==> config.mk <==
export PLATFORM = asap7
export DESIGN_NAME = icache
export DESIGN_NICKNAME = d
export VERILOG_FILES = /design/src/rtl/icache.sv
export SDC_FILE = /design/constraint.sdc
export NUM_CORES = 1
export LEC_CHECK = 0
export BUFFER_PORTS_ARGS = -buffer_cell BUFx4_ASAP7_75t_R
export CAP_MARGIN = 5
export CORE_ASPECT_RATIO = 0.8
export CORE_MARGIN = 1
export CORE_UTILIZATION = 52
export CORNER = TC
export CTS_BUF_LIST = BUFx2_ASAP7_75t_R BUFx4_ASAP7_75t_R BUFx8_ASAP7_75t_R
export CTS_CLUSTER_SIZE = 25
export DETAILED_ROUTE_END_ITERATION = 12
export PLACE_DENSITY_LB_ADDON = 0.12
export SLEW_MARGIN = 25
export SYNTH_ARGS = -nofsm -noshare
export SYNTH_HDL_FRONTEND = slang
export SYNTH_SLANG_ARGS = --single-unit
==> constraint.sdc <==
# times in ps, capacitances in fF
create_clock -name clk -period 305 [get_ports clk]
set_input_delay 15.25 -clock clk [delete_from_list [all_inputs] [get_ports clk]]
set_output_delay 15.25 -clock clk [all_outputs]
set_load 1 [all_outputs]
==> src/rtl/icache.sv <==
// -----------------------------------------------------------------------------
// icache -- direct-mapped instruction cache between IFetch and the memory
// controller. Lines are 16 bytes (4 x 32-bit words). A miss refills the line
// with four single-word reads issued in order 0..3. A hit responds one cycle
// after acceptance. A miss responds two cycles after the final refill beat.
//
// Build option: macro ICACHE_EN
//   defined   : cache storage present (valid/tag/data per line).
//   undefined : no storage; every request is a single-beat read of in_pc.
//
// Parameters
//   INDEX_WIDTH  line-index bits (default 6 -> 64 lines)
//   LINE_WORDS   words per line, fixed at 4
//
// Ports
//   clk        in   clock, all state updates on the rising edge
//   rst        in   synchronous active-high reset, wins over rdy and rollback
//   rdy        in   global ready; all state holds while low
//   in_valid   in   fetch request, held until the response is taken
//   in_pc      in   word-aligned fetch address
//   out_valid  out  instruction for in_pc is on out_inst
//   out_inst   out  instruction word
//   rollback   in   ROB flush; the pending response is discarded
//   mem_req    out  word read request, held until mem_done
//   mem_addr   out  word address of the current refill beat
//   mem_done   in   one-cycle pulse, mem_data valid
//   mem_data   in   returned word
// -----------------------------------------------------------------------------
module icache #(
   parameter int INDEX_WIDTH = 6,
   parameter int LINE_WORDS  = 4
) (
   input  logic        clk,
   input  logic        rst,
   input  logic        rdy,
   input  logic        in_valid,
   input  logic [31:0] in_pc,
   output logic        out_valid,
   output logic [31:0] out_inst,
   input  logic        rollback,
   output logic        mem_req,
   output logic [31:0] mem_addr,
   input  logic        mem_done,
   input  logic [31:0] mem_data
);

   typedef enum logic [1:0] {IDLE, REFILL, RESPOND} state_e;

   localparam int CNT_W = $clog2(LINE_WORDS);

   // The address arithmetic below assumes 16-byte lines.
   if (LINE_WORDS != 4 || INDEX_WIDTH < 1 || INDEX_WIDTH > 27) begin : g_bad_params
      $error("icache: LINE_WORDS must be 4 and INDEX_WIDTH within 1..27");
   end

`ifdef ICACHE_EN
   localparam logic [CNT_W-1:0] LAST_BEAT = CNT_W'(LINE_WORDS - 1);
   localparam int               LINES     = 1 << INDEX_WIDTH;
   localparam int               TAG_W     = 28 - INDEX_WIDTH;
`else
   localparam logic [CNT_W-1:0] LAST_BEAT = '0;
`endif

   state_e            state_q, state_d;
   logic              rsp_q, rsp_d;
   logic [31:0]       out_inst_q, out_inst_d;
   logic              mem_req_q, mem_req_d;
   logic [31:0]       mem_addr_q, mem_addr_d;
   logic [CNT_W-1:0]  cnt_q, cnt_d;
   logic              drop_q, drop_d;

`ifdef ICACHE_EN
   logic [LINES-1:0]              valid_q;
   logic [TAG_W-1:0]              tag_mem  [LINES];
   logic [LINE_WORDS-1:0][31:0]   data_mem [LINES];
   logic [LINE_WORDS-2:0][31:0]   beat_buf_q;
   logic [1:0]                    wsel_q, wsel_d;
   logic [INDEX_WIDTH-1:0]        rd_idx, fill_idx;
   logic [TAG_W-1:0]              rd_tag, fill_tag;
   logic [LINE_WORDS-1:0][31:0]   fill_line;
   logic                          hit;
   logic                          beat_we;
   logic                          install;

   assign rd_idx   = in_pc[3+INDEX_WIDTH:4];
   assign rd_tag   = in_pc[31:4+INDEX_WIDTH];
   assign hit      = valid_q[rd_idx] && (tag_mem[rd_idx] == rd_tag);
   // During a refill mem_addr_q stays inside the line being filled, so its
   // upper bits name the destination line.
   assign fill_idx = mem_addr_q[3+INDEX_WIDTH:4];
   assign fill_tag = mem_addr_q[31:4+INDEX_WIDTH];
   // The last beat is written straight from the bus together with the buffer.
   assign fill_line = {mem_data, beat_buf_q};
`endif

   always_comb begin
      // NOTE: every next-state signal is given its hold value first, so no
      // branch can leave one unassigned and infer a latch.
      state_d    = state_q;
      rsp_d      = rsp_q;
      out_inst_d = out_inst_q;
      mem_req_d  = mem_req_q;
      mem_addr_d = mem_addr_q;
      cnt_d      = cnt_q;
      drop_d     = drop_q;
`ifdef ICACHE_EN
      wsel_d     = wsel_q;
      beat_we    = 1'b0;
      install    = 1'b0;
`endif
      unique case (state_q)
         IDLE: begin
            if (rollback) begin
               rsp_d = 1'b0;
            end else if (rsp_q) begin
               // Response outstanding: out_inst holds, no new lookup.
               if (!in_valid) rsp_d = 1'b0;
            end else if (in_valid) begin
`ifdef ICACHE_EN
               if (hit) begin
                  rsp_d      = 1'b1;
                  out_inst_d = data_mem[rd_idx][in_pc[3:2]];
               end else begin
                  state_d    = REFILL;
                  mem_req_d  = 1'b1;
                  mem_addr_d = {in_pc[31:4], 4'h0};
                  cnt_d      = '0;
                  wsel_d     = in_pc[3:2];
               end
`else
               state_d    = REFILL;
               mem_req_d  = 1'b1;
               mem_addr_d = in_pc;
               cnt_d      = '0;
`endif
            end
         end

         REFILL: begin
            // The refill always runs to completion; a flush only marks the
            // response for dropping.
            if (rollback) drop_d = 1'b1;
            if (mem_req_q && mem_done) begin
               mem_req_d = 1'b0;
               if (cnt_q == LAST_BEAT) begin
                  state_d = RESPOND;
                  cnt_d   = '0;
`ifdef ICACHE_EN
                  install    = 1'b1;
                  out_inst_d = fill_line[wsel_q];
`else
                  out_inst_d = mem_data;
`endif
               end else begin
                  cnt_d      = cnt_q + 1'b1;
                  mem_addr_d = {mem_addr_q[31:4], cnt_d, 2'b00};
`ifdef ICACHE_EN
                  beat_we    = 1'b1;
`endif
               end
            end else if (!mem_req_q) begin
               // One idle cycle after each beat, then request the next word.
               mem_req_d = 1'b1;
            end
         end

         RESPOND: begin
            state_d = IDLE;
            drop_d  = 1'b0;
            if (!drop_q && !rollback) rsp_d = 1'b1;
         end

         default: state_d = IDLE;
      endcase
   end

   always_ff @(posedge clk) begin
      if (rst) begin
         state_q    <= IDLE;
         rsp_q      <= 1'b0;
         out_inst_q <= '0;
         mem_req_q  <= 1'b0;
         mem_addr_q <= '0;
         cnt_q      <= '0;
         drop_q     <= 1'b0;
`ifdef ICACHE_EN
         valid_q    <= '0;
         wsel_q     <= '0;
`endif
      end else if (rdy) begin
         // NOTE: state registers use non-blocking assignments so every
         // register samples values from before the edge.
         state_q    <= state_d;
         rsp_q      <= rsp_d;
         out_inst_q <= out_inst_d;
         mem_req_q  <= mem_req_d;
         mem_addr_q <= mem_addr_d;
         cnt_q      <= cnt_d;
         drop_q     <= drop_d;
`ifdef ICACHE_EN
         wsel_q     <= wsel_d;
         if (install) valid_q[fill_idx] <= 1'b1;
`endif
      end
   end

`ifdef ICACHE_EN
   // NOTE: tag/data arrays and the beat buffer have no reset; valid_q gates
   // every use of them, and leaving them unreset lets them map onto RAM.
   always_ff @(posedge clk) begin
      if (!rst && rdy) begin
         if (beat_we) beat_buf_q[cnt_q] <= mem_data;
         if (install) begin
            tag_mem[fill_idx]  <= fill_tag;
            data_mem[fill_idx] <= fill_line;
         end
      end
   end
`endif

   assign out_valid = rsp_q & in_valid;
   assign out_inst  = out_inst_q;
   assign mem_req   = mem_req_q;
   assign mem_addr  = mem_addr_q;

endmodule

==> summary.txt, run 1 <==
Timing
  • Final Skew: 6.261 ps
  • RSZ-0062 raised after global routing: false
  • Final period utilization: 91.93%
  • Worst-margin pin slew: 144.9 ps
  • Relative slew slack: 54.73%
  • Final Hold Fails: 0
  • Setup tns final: 0 ps
  • Hold_ws: 3.653 ps
  • Fmax: roughly 3600 MHz
  • Final setup viols: 0
  • Final worst path period need: about 280 ps
  • Slew Viols, Final: 0

Clocking
  • Worst-path clk slew: 37 ps
  • Post-CTS Setup Inserts: 0
  • Num Clock Sinks: 71
  • Root Buffer Master: BUFx2
  • Hold_buf cts: between 80 and 90
  • CTS tree: built
  • CTS max path bufs: 2
  • H-tree Lvls: 3
  • Later-pin clock latency in the skew report: about 64 ps
  • Post-cts resize count: 0
  • Cts bufs inserted: 9

Floorplanning
  • Initial Util: 53.07%
  • Die area: 132.1 sq um
  • Core footprint: 88.14 sq um
  • Die span in x: 12.60 um
  • Top-level I/O count: between 100 and 150
  • Die Height: 10.48 um
  • Placement Rows: 31

Pwr
  • Clk pwr share: 25.8%
  • Sw frac: between 20% and 30%
  • Worst vdd ir: between 3 and 4 mV
  • Sequential power share: 52.4%
  • Sw Pwr: 0.1584 mW
  • Leakage: 75.29 nW
  • Comb pwr share: 21.7%
  • Cell internal pwr: ~0.4 mW
  • Pwr Density: 8011 nW/um^2

Global route
  • Gr usage total: 10.39%
  • Remaining Overflow, GRT: 0
  • First-pass GRT wire length: between 1500 and 2000 um
  • Pin count of the biggest net entering global routing: 39
  • Vias in the first global route: around 4k

Synthesis
  • Yosys top cell by area: DFFHQNx1
  • Compound-Gate Fraction of Synth Area: 25.56%
  • Post-synth top area share: 44.26%
  • Netlist cell types: 30
  • Post-synthesis cell area: roughly 47 sq um
  • Syn Nets: between 400 and 500
  • Ranking of synthesized cells by area: DFFHQNx1, AO21x1, OA211x2
  • Top-count cell post-synth: INVx1
  • Adder-cell share of the synthesized area: 0%
  • Main combinational cell family by area after synthesis: compound AO/OA/AOI/OAI gates
  • Simple-gate portion of the synthesized area: 17.08%
  • Synth Flop Type: DFFHQNx1
  • Syn Area/Cell: between 0.1 and 0.15 sq um
  • Fraction of registers with async set/reset: 0%
  • Post-synth top cells: INVx1, DFFHQNx1, AO21x1, OA211x2, AND3x1
  • Syn. warnings: 1
  • XOR/XNOR Fraction of Synth Area: 0%
  • Register area share after synthesis: between 40% and 50%
  • Cells after synthesis: 378
  • Flops & latches, synth: 71

Run
  • Max Cap Violations: 0

Layout
  • Antenna diodes: 0
  • Synth-to-Final Area Change: 50.75%
  • Post-route cell area: 70.51 sq um
  • FILL cells: 421
  • Final Util: roughly four fifths
  • Final nets: 696
  • Ratio of cells with drive above 1 in the final layout: 54.83%

Critical path
  • Data arrival, critical path: ~330 ps
  • Worst Path Max Fanout: 32
  • Critical Path RT: 355 ps
  • CP Class: flop to flop
  • Nature of the critical path startpoint: flop
  • CP Capture Type: flop

Routing
  • Post-Route WL: 1189 um
  • Routed vias/inst: 6.232
  • Post-route DRC: 0
  • WL M4: 106 um
  • Vias: about 4.3k
  • DR WL/cell: about 1.7 um
  • M2 WL: roughly 420 um
  • Antenna Violating Nets Remaining: 0
  • Initial drt markers: between 90 and 100
  • DR pass1 iterations: 4
  • M3 wire length: 584 um
  • Top Metal Used: M5

Run status
  • Status: finished clean

Place
  • Hpwl dp: ~740 um
  • Final estimated routing congestion in global placement: between 0.5 and 0.6
  • Placed cell areas: 60.26 sq um
  • I/O Buffers: 135

Hold path
  • Path type of the worst min-delay path: input pin to flop
through the flow:
stage / setup WS (ps) / total power, mW / instances
after floorplan: 76.13 / 0.3651 / 378
after global routing: 16.29 / 0.5788 / 693
after detailed placement: 34.72 / 0.4035 / 553
after global placement: 37.69 / 0.4028 / 553
after CTS: 30.16 / 0.5562 / 656
final: 24.61 / 0.5649 / 693
kinds of logic (layout without fill, tap and decap cells):
kind of cell / Yosys count / after routing
simple gates: 87 / 87
flops: 71 / 71
compound gates: 116 / 116
buf+inv: 104 / 357
critical path, cell delays in order (launching register included):
cell and delay [ps]:
DFFHQNx1 95, INVx3 20, AND2x2 37, NAND2x2 58
OA211x2 46
final cells by class:
| cell class | count | area [sq um] | share of cell area (%) |
|---|---|---|---|
| Timing Repair Buffer | 266 | 23.49 | 33.31 |
| Sequential cell | 71 | 20.70 | 29.36 |
| Multi-Input combinational cell | 203 | 19.95 | 28.29 |
| Inverter | 75 | 3.353 | 4.756 |
| Tap cell | 62 | 1.808 | 2.564 |
| Clock buffer | 11 | 0.8019 | 1.137 |
| Clock inverter | 5 | 0.4082 | 0.5790 |
metal layers:
metal | global-route usage, % | up-vias
M7 | 0 | -
M6 | 0 | 0
M5 | 4.660 | 0
M4 | 3.201 | 96
M3 | 20.65 | 310
M2 | 22.36 | 2179
M1 | - | 1734
final timing paths:
kind                   to  cells after the start  slack [ps]        start
max          out_inst[23]                      4          25   state_q[0]
min           mem_addr[4]                      4           4     in_pc[4]
max reg2reg  out_inst[23]                      4          25   state_q[0]
min reg2reg   mem_addr[2]                      1          57  mem_addr[2]
cell usage in the layout (no fill, tap or decap), types with 2 or more instances in the layout:
cell      instances
BUFx2           135
DFFHQNx1         71
AND3x1           33
AND2x4            3
OR4x1             2
OR2x2             2
OA21x2            2
AND2x2            5
BUFx4           135
INVx1            71
NAND2x1           5
AO21x2           11
AOI211x1          2
INVx3             3
OA211x2          36
INVx2             4
AO21x1           55
BUFx3             6
AOI21x1           5
INVx5             2
NOR2x1           30
OR3x1             3
OAI21x1           2
power by group through the flow:
stage / clock [mW] / sequential (mW) / combinational, mW
floorplan: 0 / 0.307 / 0.0579
global placement: 0 / 0.309 / 0.0940
detailed placement: 0 / 0.309 / 0.0947
CTS: 0.146 / 0.296 / 0.114
global route: 0.154 / 0.297 / 0.128
finish: 0.146 / 0.296 / 0.123
flip-flops by register name, summed over array words and instances (netlist names):
| name | count |
|---|---|
| cnt_q | 2 |
| drop_q | 1 |
| mem_addr | 32 |
| mem_req | 1 |
| out_inst | 32 |
| rsp_q | 1 |
| state_q | 2 |
Note: power is estimated with default switching activity, not from simulation.
==> inputs of run 2 (changes only) <==
--- a/config.mk
+++ b/config.mk
@@ -9,13 +9,11 @@
 export CAP_MARGIN = 5
 export CORE_ASPECT_RATIO = 0.8
 export CORE_MARGIN = 1
-export CORE_UTILIZATION = 52
+export CORE_UTILIZATION = 51
 export CORNER = TC
-export CTS_BUF_LIST = BUFx2_ASAP7_75t_R BUFx4_ASAP7_75t_R BUFx8_ASAP7_75t_R
 export CTS_CLUSTER_SIZE = 25
 export DETAILED_ROUTE_END_ITERATION = 12
 export PLACE_DENSITY_LB_ADDON = 0.12
-export SLEW_MARGIN = 25
 export SYNTH_ARGS = -nofsm -noshare
 export SYNTH_HDL_FRONTEND = slang
 export SYNTH_SLANG_ARGS = --single-unit
==> run 2 against run 1 <==
Compared with the run above:
- critical path type unchanged
- first-iteration DRC count shrank 3.1%
- power grew 13%
- cell area shrank 5.0%
- die area grew 1.6%
- flip-flop and latch count is the same
- largest power group unchanged
- critical endpoint is now out_inst[15]
==> summary.txt, run 2 (synthesis results as in run 1) <==
Run status
  • Status: finished clean

Global route
  • Gr usage total: 9.667% (-0.73 points)
  • First-pass GRT wire length: 1694 um (-6.4%)
  • Vias in the first global route: 3825 (-6.5%)
  • Pin count of the biggest net entering global routing: 52 (+33%)
  • Remaining Overflow, GRT: 0 (unchanged)

Pwr
  • Leakage: 72.79 nW (-3.3%)
  • Worst vdd ir: 3.716 mV (+9.7%)
  • Pwr Density: 9517 nW/um^2 (+19%)

Floorplanning
  • Core footprint: 89.04 sq um (+1.0%)
  • Die span in x: 12.71 um (+0.82%)
  • Die area: 134.2 sq um (+1.6%)
  • Die Height: 10.57 um (+0.79%)
  • Top-level I/O count: 136 (unchanged)
  • Initial Util: 52.53% (-0.54 points)
  • Placement Rows: 31 (unchanged)

Timing
  • Worst-margin pin slew: 168.3 ps (+23.47 ps)
  • Final Hold Fails: 0 (unchanged)
  • Fmax: 3623 MHz (+1.6%)
  • Relative slew slack: 47.39% (-7.3 points)
  • Final Skew: 3.485 ps (-2.776 ps)
  • RSZ-0062 raised after global routing: false
  • Final worst path period need: 276.0 ps (-4.390 ps)
  • Final setup viols: 0 (unchanged)
  • Final period utilization: 90.49% (-1.4 points)
  • Slew Viols, Final: 0 (unchanged)
  • Setup tns final: 0 ps (unchanged)

Clocking
  • Root Buffer Master: BUFx4
  • Worst-path clk slew: 22 ps (-15 ps)
  • Cts bufs inserted: 9 (unchanged)
  • CTS max path bufs: 2 (unchanged)
  • Later-pin clock latency in the skew report: 61 ps (-3 ps)
  • CTS tree: built
  • H-tree Lvls: 3 (unchanged)
  • Post-cts resize count: 0 (unchanged)
  • Num Clock Sinks: 71 (unchanged)

Critical path
  • Nature of the critical path startpoint: flop
  • Critical Path RT: 354 ps (about the same)
  • CP Class: flop to flop
  • Worst Path Max Fanout: 32 (unchanged)
  • Data arrival, critical path: 325 ps (-6 ps)
  • CP Capture Type: flop

Place
  • Hpwl dp: 740.9 um (+0.57%)
  • I/O Buffers: 135 (unchanged)
  • Final estimated routing congestion in global placement: 0.5371 (+2.9%)
  • Placed cell areas: 60.17 sq um (-0.15%)

Routing
  • DR pass1 iterations: 4 (unchanged)
  • WL M4: 102 um (-3.8%)
  • Post-route DRC: 0 (unchanged)
  • M2 WL: 391 um (-7.3%)
  • Top Metal Used: M5
  • DR WL/cell: 1.667 um (-2.9%)
  • Initial drt markers: 94 (-3.1%)
  • Antenna Violating Nets Remaining: 0 (unchanged)
  • Post-Route WL: 1050 um (-12%)
  • Routed vias/inst: 6.263 (+0.50%)
  • M3 wire length: 482 um (-17%)
  • Vias: 3946 (-8.6%)

Layout
  • Most frequent cells in the layout: BUFx4, INVx1, DFFHQNx1, BUFx2, AO21x1
  • Post-route cell area: 67.01 sq um (-5.0%)
  • Most common cell after layout, fill and taps aside: BUFx4
  • Ratio of cells with drive above 1 in the final layout: 49.82% (-5.0 points)
  • FILL cells: 450 (+6.9%)
  • Synth-to-Final Area Change: 43.27%
  • FF/Latch Area: 20.70 sq um (unchanged)
  • Multi-input logic area: 19.95 sq um (unchanged)
  • Antenna diodes: 0 (unchanged)
  • Final nets: 635 (-8.8%)

Run
  • Max Cap Violations: 0 (unchanged)

Hold path
  • Path type of the worst min-delay path: input pin to flop
-- run 2: cell count changes in the layout (fill, tap and decap cells not counted), sizes merged --
cell	change
INV	-5
BUF	-58
-- run 2: worst max-delay path: stages (launching register included) --
cell,delay [ps]
DFFHQNx1,91
INVx3,20
AND2x2,38
NAND2x2,58
OA211x2,45
-- run 2: timing repair --
item                      4_1_cts  5_1_grt
setup buffers                   0        0
hold buffers                   64        0
hold endpoints to repair       66        0
-- run 2: report_power, final --
part	internal [mW]	total (mW)	switching, mW
clock	0.140	0.232	0.0918
sequential	0.290	0.297	0.00752
combinational	0.0645	0.109	0.0440
total	0.494	0.638	0.143
-- run 2: final cells by class --
cell class                 count  area share [%]
sequential                    71           30.90
tap                           62           2.698
timing repair buffer         205           28.39
clock buffer                  14           3.242
inverter                      75           5.004
multi-input combinational    203           29.76
-- run 2: final timing paths --
check | startpoint | endpoint | slack [ps] | cells past startpoint
worst max-delay path | state_q[0] | out_inst[15] | 29 | 4
worst min-delay path | in_pc[2] | mem_addr[2] | 5 | 4
worst max register to register | state_q[0] | out_inst[15] | 29 | 4
worst min register to register | mem_addr[2] | mem_addr[2] | 58 | 1
-- run 2: per-layer routing --
metal  track usage (%)  vias to the layer above
M1                   -                     1610
M2               20.79                     1988
M3               18.54                      258
M4               4.035                       90
M5               4.081                        0
M6                   0                        0
M7                   0                        -
-- run 2: stage by stage --
stage                     cells  setup WS [ps]  power, mW  hold slack [ps]  util, %
after global routing        630          21.99     0.6535            2.994    75.26
after floorplan             378          76.13     0.3651            28.77        -
after global placement      552          35.40     0.4030            56.53    67.58
after detailed placement    552          32.76     0.4036            56.79    67.58
after CTS                   630          33.45     0.6405            3.714    75.26
final                       630          29.00     0.6377            4.504    75.26
==> inputs of run 3 (changes only) <==
--- a/config.mk
+++ b/config.mk
@@ -5,11 +5,12 @@
 export SDC_FILE = /design/constraint.sdc
 export NUM_CORES = 1
 export LEC_CHECK = 0
+export ABC_AREA = 1
 export BUFFER_PORTS_ARGS = -buffer_cell BUFx4_ASAP7_75t_R
 export CAP_MARGIN = 5
 export CORE_ASPECT_RATIO = 0.8
 export CORE_MARGIN = 1
-export CORE_UTILIZATION = 51
+export CORE_UTILIZATION = 52
 export CORNER = TC
 export CTS_CLUSTER_SIZE = 25
 export DETAILED_ROUTE_END_ITERATION = 12
==> run 3 against run 2 <==
Compared with the run above:
- sequential power hardly changed
- register-to-register slack worse by 15 ps
- die area is 9.4% higher
- synthesized cell count is 20% higher
- final cell count is 14% higher
- critical path depth is 3 higher
- global-route usage is 0.29 points lower
- combinational power is 38% higher
- power is 5.0% higher
- critical path type unchanged
- sequential share of layout area is 2.7 points lower
- critical endpoint is now out_inst[12]
- cell area is 9.5% higher
- non-clock buffer count is 2 higher
==> summary.txt, run 3 <==
Timing
  • Final setup viols: 0 (unchanged)
  • Setup tns final: 0 ps (unchanged)
  • Final worst path period need: 291.1 ps (+15.06 ps)
  • Final Skew: 3.322 ps (-0.1636 ps)
  • Relative slew slack: 68.85% (+21 points)
  • Slew Viols, Final: 0 (unchanged)
  • Final Hold Fails: 0 (unchanged)
  • RSZ-0062 raised after global routing: false
  • Worst-margin pin slew: 99.67 ps (-68.67 ps)
  • Final period utilization: 95.43% (+4.9 points)
  • Hold_ws: 2.479 ps (-2.025 ps)
  • Fmax: 3436 MHz (-5.2%)

Critical path
  • Critical path's top delay family: flip-flops
  • Ordered cell list for the critical path: INVx6 -> NAND2x2 -> NOR2x2 -> AND3x1 -> BUFx10 -> AO21x2 -> NOR2x2
  • Critical Path RT: 356 ps (+2 ps)
  • Nature of the critical path startpoint: flop
  • CP Class: flop to flop
  • Worst path bufs/invs: 2 (+1)
  • Worst Path Max Fanout: 64 (+100%)
  • CP Capture Type: flop
  • Data arrival, critical path: 342 ps (+17 ps)
  • Cell depth of the worst setup path: 7 (+3)
  • Register-to-Register Path Depth: 7 (+3)
  • Critical path's largest stage delay: 88 ps (-3 ps)
  • Crit-path slowest cell: DFFHQNx1
  • Crit-path most repeated cell: NOR2x2

Layout
  • Final nets: 716 (+13%)
  • Post-route cell area: 73.37 sq um (+9.5%)
  • Multi-input logic area: 24.45 sq um (+23%)
  • Antenna diodes: 0 (unchanged)
  • Most common cell after layout, fill and taps aside: BUFx4
  • Most frequent cells in the layout: BUFx4, INVx1, DFFHQNx1, BUFx2, AO21x1
  • Ratio of cells with drive above 1 in the final layout: 42.09% (-7.7 points)
  • FILL cells: 539 (+20%)
  • FF/Latch Area: 20.70 sq um (unchanged)
  • Synth-to-Final Area Change: 38.09%

Clocking
  • Later-pin clock latency in the skew report: 63 ps (+2 ps)
  • CTS max path bufs: 2 (unchanged)
  • Root Buffer Master: BUFx4
  • Num Clock Sinks: 71 (unchanged)
  • Post-CTS Setup Inserts: 0 (unchanged)
  • Cts bufs inserted: 9 (unchanged)
  • H-tree Lvls: 3 (unchanged)
  • CTS tree: built
  • Worst-path clk slew: 23 ps (about the same)

Synthesis
  • Post-synthesis cell area: 53.13 sq um (+14%)
  • Synth Flop Type: DFFHQNx1
  • Syn. warnings: 1 (unchanged)
  • Syn Area/Cell: 0.1168 sq um (-5.6%)
  • Top-count cell post-synth: INVx1
  • Post-synth top cells: INVx1, DFFHQNx1, AO21x1, NOR2x1, AND3x1
  • Yosys top cell by area: DFFHQNx1
  • Syn Nets: 525 (+17%)
  • Cells after synthesis: 455 (+20%)
  • Register area share after synthesis: 38.97% (-5.3 points)
  • Fraction of registers with async set/reset: 0% (unchanged)
  • Flops & latches, synth: 71 (unchanged)
  • Netlist cell types: 26 (-13%)
  • Ranking of synthesized cells by area: DFFHQNx1, AO21x1, INVx1
  • Post-synth top area share: 38.97% (-5.3 points)

Pwr
  • Sw Pwr: 0.1742 mW (+22%)
  • Sw frac: 26.01% (+3.5 points)
  • Worst vdd ir: 4.891 mV (+32%)
  • Comb pwr share: 22.4% (+5.4 points)
  • Clk pwr share: 33.2% (-3.2 points)
  • Sequential power share: 44.4% (-2.2 points)
  • Tot Pwr: 0.6698 mW (+5.0%)
  • Cell internal pwr: 0.4955 mW (+0.24%)
  • Leakage: 73.34 nW (+0.75%)
  • Pwr Density: 9130 nW/um^2 (-4.1%)

Routing
  • Antenna Violating Nets Remaining: 0 (unchanged)
  • Initial drt markers: 92 (-2.1%)
  • Post-route DRC: 0 (unchanged)
  • Routed vias/inst: 5.848 (-6.6%)
  • Post-Route WL: 1063 um (+1.2%)
  • Vias: 4193 (+6.3%)
  • M2 WL: 390 um (-0.26%)
  • DR pass1 iterations: 4 (unchanged)
  • DR WL/cell: 1.483 um (-11%)
  • M3 wire length: 502 um (+4.1%)
  • WL M4: 91 um (-11%)

Floorplanning
  • Die span in x: 13.30 um (+4.7%)
  • Top-level I/O count: 136 (unchanged)
  • Die Height: 11.04 um (+4.5%)
  • Core footprint: 100.1 sq um (+12%)
  • Placement Rows: 33 (+6.5%)
  • Initial Util: 53.09% (+0.56 points)
  • Die area: 146.9 sq um (+9.4%)

Global route
  • Pin count of the biggest net entering global routing: 65 (+25%)
  • First-pass GRT wire length: 1809 um (+6.8%)
  • Remaining Overflow, GRT: 0 (unchanged)
  • Vias in the first global route: 4267 (+12%)
  • Gr usage total: 9.379% (-0.29 points)

Place
  • Final estimated routing congestion in global placement: 0.5214 (-2.9%)
  • Placed cell areas: 66.60 sq um (+11%)
  • Hpwl dp: 754.6 um (+1.8%)
  • I/O Buffers: 135 (unchanged)

Hold path
  • Path type of the worst min-delay path: input pin to flop
  • Hold Path Depth: 4 (unchanged)

Run status
  • Status: finished clean

Run
  • Max Cap Violations: 0 (unchanged)
==> run 3: cell types whose count changed in the layout (fill, tap and decap cells not counted), sizes merged, moves of 7 or more <==
cell   delta
INV      +39
NAND2     +7
NOR2     +44
OA211    -35
OAI21     +8
OR3      +27
==> run 3: area by class of cell <==
cell class	instances	share of cell area [%]
tap	66	2.623
clock buffer	13	2.564
sequential	71	28.22
multi-input combinational	246	33.33
timing repair buffer	207	26.25
inverter	111	6.717
clock inverter	3	0.2981
==> run 3: repair_timing <==
action,4_1_cts,5_1_grt
hold endpoints to repair,65,1
gates resized for setup,0,0
hold buffers,63,1
==> run 3: path summary, 6_finish.rpt <==
check	startpoint	to	slack, ps
setup reg to reg	state_q[0]	out_inst[12]	14
setup / recovery	state_q[0]	out_inst[12]	14
hold / removal	in_pc[2]	mem_addr[2]	2
hold reg to reg	mem_addr[3]	mem_addr[3]	64
==> run 3: routing by layer <==
layer,vias up,part of all wire (%),track usage (%)
M1,1764,-,-
M2,2097,37,19.38
M3,231,47,18.44
M4,101,8.6,3.930
M5,0,7.3,4.396
M6,0,0,0
M7,-,0,0
==> run 3: logic make-up (layout without fill, tap and decap cells) <==
logic type | Yosys count | in the layout | share of synthesized area, %
xor gates and xnor gates | 1 | 1 | 0.3019
DFF | 71 | 71 | 38.97
and+or+nand+nor | 163 | 163 | 30.93
AOI/OAI and AO/OA | 82 | 82 | 14.79
buffers and inverters | 138 | 334 | 15.01
==> run 3: power groups by stage <==
stage	Combinational, mW	Clock, mW	Sequential, mW
CTS	0.151	0.226	0.297
global route	0.158	0.234	0.298
floorplan	0.0931	0	0.307
detailed placement	0.136	0	0.309
finish	0.150	0.223	0.297
global placement	0.136	0	0.309
==> run 3: per-stage QoR <==
step	cells	util [%]	setup slack, ps
6_report	717	73.31	13.94
3_5_place_dp	637	66.55	24.79
4_1_cts	716	73.24	26.09
3_3_place_gp	637	66.55	29.50
5_1_grt	717	73.31	9.479
2_1_floorplan	455	-	49.56
==> run 3: tightest hold or removal path, cell delays in order <==
cell	delay [ps]
BUFx4	22
AO21x1	22
OAI21x1	12
NOR2x1	10
